### src/rtl/keypad_pkg.sv
// Shared types and constants for the keypad display path: schedule states,
// key map and default slot timing.
package keypad_pkg;

  typedef enum logic [1:0] {SHOW0, BLANK0, SHOW1, BLANK1} disp_state_t;

  // Indexed by {row index, column index}
  localparam logic [3:0] KEY_MAP [0:15] = '{
    4'h1, 4'h2, 4'h3, 4'hA,
    4'h4, 4'h5, 4'h6, 4'hB,
    4'h7, 4'h8, 4'h9, 4'hC,
    4'hE, 4'h0, 4'hF, 4'hD
  };

  localparam int SHOW_CYCLES_DEF  = 24000;
  localparam int BLANK_CYCLES_DEF = 480;
  localparam int CNT_W_DEF        = 24;

  function automatic logic is_onehot4(input logic [3:0] v);
    return (v != 4'd0) && ((v & (v - 4'd1)) == 4'd0);
  endfunction

endpackage

### src/rtl/key_decoder.sv
// Combinational keypad decode: one-hot row and column to a hex key code.
module key_decoder
  import keypad_pkg::*;
(
  input  logic [3:0] row_pwr,
  input  logic [3:0] cols,
  output logic [3:0] code,
  output logic       valid
);

  logic [1:0] row_idx;
  logic [1:0] col_idx;

  always_comb begin
    row_idx = 2'd0;
    col_idx = 2'd0;
    for (int i = 0; i < 4; i++) begin
      if (row_pwr[i]) row_idx = 2'(i);
      if (cols[i])    col_idx = 2'(i);
    end
    valid = is_onehot4(row_pwr) && is_onehot4(cols);
    code  = KEY_MAP[{row_idx, col_idx}];
  end

endmodule

### src/rtl/key_display_sched.sv
// Two-key history with a show/blank time-multiplexed schedule driving one
// shared seven-segment decoder and two active-low anodes.
module key_display_sched
  import keypad_pkg::*;
#(
  parameter int SHOW_CYCLES  = SHOW_CYCLES_DEF,
  parameter int BLANK_CYCLES = BLANK_CYCLES_DEF,
  parameter int CNT_W        = CNT_W_DEF
) (
  input  logic       clk,
  input  logic       reset,
  input  logic       new_key,
  input  logic [3:0] row_pwr,
  input  logic [3:0] cols,
  output logic [3:0] seg_val,
  output logic [1:0] anode,
  output logic [1:0] key_count
);

  localparam bit             HAS_BLANK  = (BLANK_CYCLES > 0);
  localparam logic [CNT_W-1:0] SHOW_LAST  = CNT_W'(SHOW_CYCLES - 1);
  localparam logic [CNT_W-1:0] BLANK_LAST = CNT_W'(HAS_BLANK ? BLANK_CYCLES - 1 : 0);

  logic [3:0]       code;
  logic             code_vld;
  logic [3:0]       dig_new, dig_old;
  logic             val_new, val_old;
  disp_state_t      state, state_nxt;
  logic [CNT_W-1:0] cnt;

  key_decoder u_key_decoder (
    .row_pwr (row_pwr),
    .cols    (cols),
    .code    (code),
    .valid   (code_vld)
  );

  // Key history: a ghosted or empty scan never reaches the registers
  always_ff @(posedge clk) begin
    if (reset) begin
      dig_new   <= 4'd0;
      dig_old   <= 4'd0;
      val_new   <= 1'b0;
      val_old   <= 1'b0;
      key_count <= 2'd0;
    end else if (new_key && code_vld) begin
      dig_old <= dig_new;
      val_old <= val_new;
      dig_new <= code;
      val_new <= 1'b1;
      if (key_count != 2'd2) key_count <= key_count + 2'd1;
    end
  end

  always_comb begin
    state_nxt = state;
    case (state)
      SHOW0:   if (cnt == SHOW_LAST)  state_nxt = HAS_BLANK ? BLANK0 : SHOW1;
      BLANK0:  if (cnt == BLANK_LAST) state_nxt = SHOW1;
      SHOW1:   if (cnt == SHOW_LAST)  state_nxt = HAS_BLANK ? BLANK1 : SHOW0;
      BLANK1:  if (cnt == BLANK_LAST) state_nxt = SHOW0;
      default: state_nxt = SHOW0;
    endcase
  end

  always_ff @(posedge clk) begin
    if (reset) begin
      state <= SHOW0;
      cnt   <= '0;
    end else begin
      state <= state_nxt;
      cnt   <= (state_nxt != state) ? '0 : cnt + 1'b1;
    end
  end

  // Blank slots keep the last shown digit on seg_val so the decoder input
  // does not toggle while both anodes are off.
  always_comb begin
    anode   = 2'b11;
    seg_val = dig_new;
    case (state)
      SHOW0:  anode = val_new ? 2'b10 : 2'b11;
      SHOW1: begin
        anode   = val_old ? 2'b01 : 2'b11;
        seg_val = dig_old;
      end
      BLANK1: seg_val = dig_old;
      default: ;
    endcase
  end

endmodule

### config.mk
export PLATFORM = ihp-sg13g2
export DESIGN_NAME = key_display_sched
export DESIGN_NICKNAME = d
export VERILOG_FILES = /design/src/rtl/keypad_pkg.sv /design/src/rtl/key_decoder.sv /design/src/rtl/key_display_sched.sv
export SDC_FILE = /design/constraint.sdc
export NUM_CORES = 1
export LEC_CHECK = 0
export BUFFER_PORTS_ARGS = -buffer_cell sg13g2_buf_4
export CAP_MARGIN = 15
export CORE_AREA = 24 24 153 156
export CTS_CLUSTER_SIZE = 8
export DETAILED_ROUTE_END_ITERATION = 12
export DIE_AREA = 0 0 177 180
export PLACE_DENSITY_LB_ADDON = 0.1
export SYNTH_ARGS = -nofsm -noshare
export SYNTH_HDL_FRONTEND = slang
export SYNTH_HIERARCHICAL = 1
export SYNTH_SLANG_ARGS = --single-unit
### constraint.sdc
create_clock -name clk -period 2.82 [get_ports clk]
set_input_delay 0.564 -clock clk [delete_from_list [all_inputs] [get_ports clk]]
set_output_delay 0.564 -clock clk [all_outputs]
set_load 0.02 [all_outputs]
==> results of run 1 <==
==> worst min-delay path by stage <==
stage	start	to	slack, ps
after global placement	dig_old[2]	dig_old[2]	290
after detailed placement	dig_old[2]	dig_old[2]	290
after CTS	dig_old[2]	dig_old[2]	310
final	dig_old[2]	dig_old[2]	300
after floorplan	val_new	val_old	270
after global routing	dig_old[2]	dig_old[2]	320
==> layout make-up <==
cell class	instances	share of cell area (%)
Multi-Input combinational cell	177	41.5
Sequential cell	38	41.4
Timing Repair Buffer	26	7.11
Tie cell	38	6.14
Clock buffer	9	2.91
Inverter	6	0.727
Clock inverter	2	0.242
==> Yosys cell counts <==
master and n:
and2_1 5, nand3b_1 2, or2_1 2, tiehi 1, nor2_1 15, nor3_2 1
buf_1 4, nor2b_1 6, buf_4 1, buf_8 1, nand2b_1 8, nor4_1 3
or4_1 2, nor2_2 21, a22oi_1 4, and3_1 1, nor2b_2 1, nand4_1 8
mux2_1 5, inv_1 6, nor3_1 2, xor2_1 20, a21oi_1 12, dfrbpq_1 38
o21ai_1 5, nand3_1 11, nand2_1 30, buf_16 2, nor4_2 3, or3_1 1
or2_2 1, xnor2_1 8
==> power groups by stage <==
stage / Combinational, mW / Clock, mW / Sequential (mW)
CTS: 0.0514 / 0.262 / 0.736
floorplan: 0.0367 / 0 / 0.745
detailed placement: 0.0512 / 0 / 0.746
global placement: 0.0514 / 0 / 0.745
global route: 0.0579 / 0.285 / 0.735
finish: 0.0506 / 0.245 / 0.737
==> layer usage <==
| metal | vias to the layer above | GRT usage (%) |
|---|---|---|
| Metal3 | 2 | 4.98 |
| Metal1 | 890 | - |
| Metal4 | 0 | 0 |
| Metal5 | - | 0 |
| Metal2 | 639 | 7.16 |
==> flip-flops by register name, indices dropped and copies added (netlist names) <==
signal and flops:
val_old 1, dig_old 4, key_count 2, state 2, val_new 1, cnt 24
dig_new 4
==> critical path, stage by stage, from the launching register on <==
cell      delay, ps
dfrbpq_1        230
nand4_1         380
nor4_2          250
nand4_1         240
nand3b_1        250
buf_1           180
buf_1           200
nor2_2           70
==> cells by family after synthesis <==
group	Yosys count	synth area share [%]
buf+inv	14	4.86
simple gates	123	29.8
other cells	1	0.185
flops	38	47.5
xor+xnor	28	10.4
mux	5	2.31
compound gates	21	5.04
==> results.yml, run 1 <==
status:
  status: "finished, final reports clean"
worst_setup_path:
  crit_path_end_kind: "flop"
  cp.required_ps: 2930
  critPathLaunch: "cnt[0]"
  cp_max_fo: 8
  critPathCapture: "cnt[18]"
  r2r_start: "cnt[0]"
  r2r_end: "cnt[18]"
  regToRegSetupSlack_ps: 890
  start_kind: "flop"
  cp.arrival_ps: 2040
  worst-setup-path-type: "reg2reg"
  r2r_cells: 7
place:
  placedCellCount: 285
  place_ws_ps: 854
  gp_congestion: 0.481
  place_area_um2: 4350
  hpwl_um: 5000
  port_buffers: 18
die:
  dieHeight_um: 180
  row_count: 34
  ioPinCount: 19
  taps: 0
  core_area_um2: 16500
  die_w_um: 177
  floorplan.initialDensity_pct: 23.7
  die_area_um2: 31900
final_layout:
  regArea_um2: 1860
  layout.nets: 307
  final_area_um2: 4490
  area_growth_pct: 14.6
  post-route-util_pct: 27.2
  drive_gt1_share_pct: 18.2
  nFillCells: 1156
  stdcell_count: 296
  multi_input_area_um2: 1860
  final_cell_mix: "38 x dfrbpq_1, 38 x tiehi, 30 x nand2_1"
  antennaDiodeCount: 0
synth:
  ys_types: 32
  synth_area_leader_cell: "dfrbpq_1"
  ys_seq_area_share_pct: 47.5
  yosys_warnings: 4
  netlist_area_um2: 3920
  synth_seq_cells: 38
  postSynthCellCount: 230
  synth.avg_cell_area_um2: 17.1
  synth_area_leaders: "dfrbpq_1 47%, xor2_1 7.4%, nor2_2 5.8%, nand2_1 5.6%, xnor2_1 3.0%"
  synth_top_area_share_pct: 47.5
sta:
  finalSetupViolCount: 0
  fin_hold_ws_ps: 302
  finalSetupTns_ps: 0
  fin_crit_sh_pct: 68.4
  hold_viol_final: 0
  slew_violations: 0
  worst_slew_pin_slew_ps: 425
  max_freq_ghz: 0.519
  period_minus_slack_ps: 1930
  slew_headroom_pct: 83.0
  drv_fanout: 0
  rsz0062_at_grt: "false"
  clock_skew_ps: 4.77
  post-route-worst-setup-slack_ps: 892
detailed_routing:
  wl_metal2_um: 3460
  wl_metal4_um: 14
  wire_per_inst_um: 21.6
  vias: 1531
  finalWirelength_um: 6390
  first_iter_violations: 49
  drtPass1Iterations: 4
  drcViolationCount: 0
  topRoutingLayerUsed: "Metal4"
  ant_nets: 0
  via_per_inst: 5.17
  metal3WireLength_um: 2920
worst_hold_path:
  worstHoldPathCells: 2
  min_path_type: "reg2reg"
global_routing:
  grt_max_degree: 9
  overflow: 0
  grt_pass1_vias: 1696
  gr-usage-all-layers_pct: 2.98
  grt_pass1_wl_um: 10600
  antenna_found_initial: 0
clock_network:
  htree_levels: 3
  clk_latency_ps: 230
  clock_path_buffers: 2
  ctsHoldBuffers: 0
  cts.repair.resized: 0
  clkTransAtPathRegs_ps: 40
  root_buffer: "buf_4"
  cts_tree: "built"
  postCtsSetupBuffers: 0
  clock_sinks: 38
  numCtsBuffers: 9
power:
  p_sw_share_pct: 15.2
  clockPowerShare_pct: 23.8
  power_switching_uw: 157
  p_total_mw: 1.03
  power_density_nw_per_um2: 230
  leakagePower_nw: 761
  peakVddDrop_mv: 2.03
  pwr-share-comb_pct: 4.9
  p_int_uw: 874
  seqPwrFrac_pct: 71.3
flow_run:
  maxCapViolations: 0
(Power assumes the default switching activity.)
==> inputs of run 2 (changes only) <==
- clock period: 2.82 -> 1.7 ns (I/O delays scaled with it)
==> results.yml, run 2 (synthesis results as in run 1) <==
place:
  gp_congestion: 0.483
  port_buffers: 18
  place_area_um2: 4380
  hpwl_um: 5140
flow_run:
  maxCapViolations: 0
clock_network:
  clkTransAtPathRegs_ps: 40
  clock_path_buffers: 2
  postCtsSetupBuffers: 0
  cts_tree: "built"
  cts.repair.resized: 0
  clock_sinks: 38
  clk_latency_ps: 230
  root_buffer: "buf_4"
  numCtsBuffers: 9
  htree_levels: 3
  ctsHoldBuffers: 0
status:
  status: "finished, final reports clean"
worst_setup_path:
  start_kind: "flop"
  cp_max_fo: 7
  cp.arrival_ps: 1520
  worst-setup-path-type: "reg2reg"
  cp.required_ps: 1800
  crit_path_end_kind: "flop"
final_layout:
  antennaDiodeCount: 0
  nFillCells: 1155
  layout.nets: 311
  final_cell_mix: "38 x dfrbpq_1, 38 x tiehi, 30 x nand2_1"
  final_area_um2: 4530
  top_register: "cnt"
  reg.largest.list: "cnt x24, dig_new x4, dig_old x4"
  drive_gt1_share_pct: 18.3
  area_growth_pct: 15.4
  largest_reg_flops: 24
sta:
  max_freq_ghz: 0.706
  period_minus_slack_ps: 1420
  fin_crit_sh_pct: 83.4
  slew_violations: 0
  worst_slew_pin_slew_ps: 380
  slew_headroom_pct: 84.8
  drv_fanout: 0
  finalSetupViolCount: 0
  clock_skew_ps: 6.82
  fin_hold_ws_ps: 302
  hold_viol_final: 0
  rsz0062_at_grt: "false"
  finalSetupTns_ps: 0
global_routing:
  overflow: 0
  antenna_found_initial: 0
  grt_pass1_wl_um: 10500
  grt_pass1_vias: 1645
  grt_max_degree: 9
  gr-usage-all-layers_pct: 2.99
detailed_routing:
  drtPass1Iterations: 4
  wire_per_inst_um: 22.4
  metal3WireLength_um: 3140
  via_per_inst: 5.36
  wl_metal4_um: 39
  drcViolationCount: 0
  ant_nets: 0
  first_iter_violations: 71
  vias: 1608
  finalWirelength_um: 6710
  wl_metal2_um: 3530
die:
  row_count: 34
  floorplan.initialDensity_pct: 23.7
  dieHeight_um: 180
  core_area_um2: 16500
  die_w_um: 177
  taps: 0
  ioPinCount: 19
  die_area_um2: 31900
power:
  peakVddDrop_mv: 2.82
  leakagePower_nw: 759
  p_total_mw: 1.71
  power_density_nw_per_um2: 379
worst_hold_path:
  min_path_type: "reg2reg"
run 2: metrics by stage:
stage | util, % | cells | setup slack [ps]
2_1_floorplan | - | 267 | 488
3_3_place_gp | 26.5 | 289 | 265
3_5_place_dp | 26.5 | 289 | 254
4_1_cts | 27.4 | 300 | 238
5_1_grt | 27.4 | 300 | 67.8
6_report | 27.4 | 300 | 283
run 2: critical path, cell delays in order, from the launching register on:
cell and delay, ps:
dfrbpq_1 230, or4_1 230, nor4_2 180, nand4_1 190
nand3b_1 200, buf_1 200, nor2_1 70
run 2: metal layers:
metal   part of all wire [%]  track usage, %  vias up
Metal1                     -               -      900
Metal2                    53            6.75      698
Metal3                    47            5.34       10
Metal4                  0.58               0        0
Metal5                     0               0        -
run 2: final cells by class:
class	count	area, um2	share of cell area (%)
flip-flops and latches	38	1860	41.1
repair buffers	30	350	7.74
inverters	6	32.7	0.722
multi-input cells	177	1860	41.2
clock buffers	9	131	2.89
tie cells	38	276	6.09
clock inverters	2	10.9	0.241
run 2: path summary, 6_finish.rpt:
kind,from,end,slack (ps),depth (start not counted)
hold / removal,val_new,val_old,300,2
hold reg to reg,val_new,val_old,300,2
setup / recovery,cnt[15],cnt[2],280,6
setup reg to reg,cnt[15],cnt[2],280,6
run 2: power by group:
| part | switching, mW | total, mW | internal, mW |
|---|---|---|---|
| clock network | 0.208 | 0.406 | 0.198 |
| logic | 0.0483 | 0.0852 | 0.0369 |
| registers | 0.00517 | 1.22 | 1.22 |
==> inputs of run 3 (changes only) <==
- ABC_AREA: unset -> 1
- CORE_AREA: 24 24 153 156 -> 24 24 149 152
- DIE_AREA: 0 0 177 180 -> 0 0 173 176
- clock period: 1.7 -> 1.4 ns (I/O delays scaled with it)
==> results.yml, run 3 <==
status:
  status: "finished, violations left"
  violations: "setup timing"
sta:
  worst_slew_pin_slew_ps: 197
  slew_violations: 0
  fin_crit_sh_pct: 112
  post-route-worst-setup-slack_ps: -174
  rsz0062_at_grt: "true"
  finalSetupViolCount: 5
  fin_hold_ws_ps: 197
  hold_viol_final: 0
  finalSetupTns_ps: -535
  max_freq_ghz: 0.635
  clock_skew_ps: 3.45
  period_minus_slack_ps: 1570
  slew_headroom_pct: 92.2
  drv_fanout: 0
final_layout:
  largest_reg_flops: 24
  final_common_cell: "buf_1"
  antennaDiodeCount: 0
  layout.nets: 377
  final_cell_mix: "42 x buf_1, 38 x inv_1, 38 x nand2_1, 38 x tiehi"
  drive_gt1_share_pct: 16.7
  reg.largest.list: "cnt x24, dig_new x4, dig_old x4"
  top_register: "cnt"
  area_growth_pct: 31.9
  stdcell_count: 371
synth:
  ys_seq_area_share_pct: 50.9
  yosys_warnings: 4
  synthMostInstantiatedCell: "nand2_1"
  synth_compound_area_share_pct: 7.94
  muxShareOfSynthArea_pct: 0
  yosys.area_share.simple_pct: 32.8
  synth_xor_area_share_pct: 0.794
  synth.avg_cell_area_um2: 14.0
  ys_types: 21
  synth-main-ff-cell: "dfrbpq_1"
  netlist_area_um2: 3660
  synth_comb_area_leader: "simple AND/OR/NAND/NOR gates"
  postSynthCellCount: 261
  synth_common_cells: "40 x nand2_1, 39 x inv_1, 39 x nor2_1, 38 x dfrbpq_1, 24 x nor3_1"
  synth_area_leader_cell: "dfrbpq_1"
  synth_top_area_share_pct: 50.9
  synth_area_leaders: "dfrbpq_1 51%, nand2_1 7.9%, nor2_1 7.7%, nor3_1 6.0%, inv_1 5.8%"
  synth_seq_cells: 38
die:
  dieHeight_um: 176
  floorplan.initialDensity_pct: 23.5
  die_w_um: 173
  ioPinCount: 19
  taps: 0
  row_count: 33
  core_area_um2: 15600
  die_area_um2: 30400
worst_setup_path:
  critPathCapture: "cnt[22]"
  worst-setup-path-type: "reg2reg"
  regToRegSetupSlack_ps: -170
  critical-path-slowest-cell: "dfrbpq_1"
  start_kind: "flop"
  cp.arrival_ps: 1680
  crit_path_end_kind: "flop"
  cp.required_ps: 1510
  max_stage_delay_ps: 190
  r2r_end: "cnt[22]"
  r2r_cells: 13
  r2r_start: "cnt[1]"
  cp_max_fo: 5
  crit_top_cell: "nor3_2"
  critPathLaunch: "cnt[1]"
  path_cells: "nand2_2 -> nor3_2 -> nand4_1 -> buf_2 -> nor3_2 -> nand4_1 -> nor3_2 -> nand3_1 -> nor3_2 -> buf_8 -> and2_2 -> nor2_1 -> nor2_2"
detailed_routing:
  finalWirelength_um: 6610
  first_iter_violations: 94
  drcViolationCount: 0
  via_per_inst: 4.77
  vias: 1771
  ant_nets: 0
  drtPass1Iterations: 4
  wire_per_inst_um: 17.8
clock_network:
  clock_path_buffers: 2
  clk_latency_ps: 230
  numCtsBuffers: 9
  htree_levels: 3
  clock_sinks: 38
  clkTransAtPathRegs_ps: 40
  root_buffer: "buf_4"
  cts_tree: "built"
global_routing:
  grt_pass1_wl_um: 10800
  metal2_usage_pct: 7.61
  overflow: 0
  grt_pass1_vias: 1849
  grt_max_degree: 9
  metal3_usage_pct: 5.21
  grt_use_metal4_pct: 0
  grt_busiest_layer: "Metal2"
  antenna_found_initial: 0
  gr-usage-all-layers_pct: 3.14
place:
  port_buffers: 18
  gp_congestion: 0.457
  place_ws_ps: -206
  placedCellCount: 351
  hpwl_um: 5250
worst_hold_path:
  min_path_type: "in2reg"
power:
  power_density_nw_per_um2: 445
  leakagePower_nw: 681
  peakVddDrop_mv: 5.24
flow_run:
  maxCapViolations: 0
run 3: cell types whose count changed after synthesis, moves of 4 or more:
cell,before,now
xnor2_1,8,1
nor2_2,21,3
nor2_1,15,39
nand2b_1,8,0
nand2_1,30,40
o21ai_1,5,17
a22oi_1,4,0
nor3_1,2,24
inv_1,6,39
xor2_1,20,1
mux2_1,5,0
run 3: final cells by class:
type | instances | area, um2
multi-input combinational | 175 | 1580
timing repair buffer | 64 | 704
tie | 38 | 276
inverter | 40 | 225
sequential | 38 | 1870
clock buffer | 14 | 167
clock inverter | 2 | 10.9
fill | 1089 | 10700
run 3: worst min path at each step:
stage / from / endpoint / slack (ps) / cells after the start
floorplan: cnt[0] / cnt[0] / 250 / 1
global placement: state[0] / state[0] / 290 / 2
detailed placement: state[0] / state[0] / 290 / 2
CTS: reset / state[0] / 180 / 2
global route: reset / state[0] / 170 / 2
finish: reset / state[0] / 200 / 2
run 3: where the power goes:
group          switching, mW  total (mW)  internal [mW]
clock network          0.266       0.547          0.280
registers            0.00378        1.48           1.48
logic                 0.0662       0.116         0.0497
total                  0.336        2.15           1.81
run 3: metrics by stage:
| step | utilization, % | power (mW) | cell area, um2 |
|---|---|---|---|
| finish | 31.0 | 2.15 | 4830 |
| detailed placement | 29.0 | 1.62 | 4510 |
| global route | 31.0 | 2.24 | 4830 |
| CTS | 30.4 | 2.18 | 4730 |
| global placement | 29.0 | 1.62 | 4510 |
| floorplan | - | 1.56 | 3930 |
run 3: cell families after synthesis:
group	count (synthesis)
flip-flops	38
AND/OR/NAND/NOR	141
AO/OA/AOI/OAI	32
other	1
buffers and inverters	47
XOR/XNOR	2
run 3: timing repair:
action | 4_1_cts | 5_1_grt
setup buffers | 21 | 6
hold endpoints to repair | 0 | 0
gates resized for setup | 5 | 15
hold buffers | 0 | 0
pin swaps | 4 | 10
setup endpoints to repair | 20 | 25
run 3: layer usage:
layer   part of all wire (%)  routed length (um)
Metal2                    56                3690
Metal3                    43                2860
Metal4                  0.83                  55
Metal5                     0                   0
run 3: critical path: cells and delay by family, from the launching register on:
family / cells / cell delay, ps
buffers and inverters: 2 / 210
AND/OR/NAND/NOR: 11 / 1050
flip-flops: 1 / 190
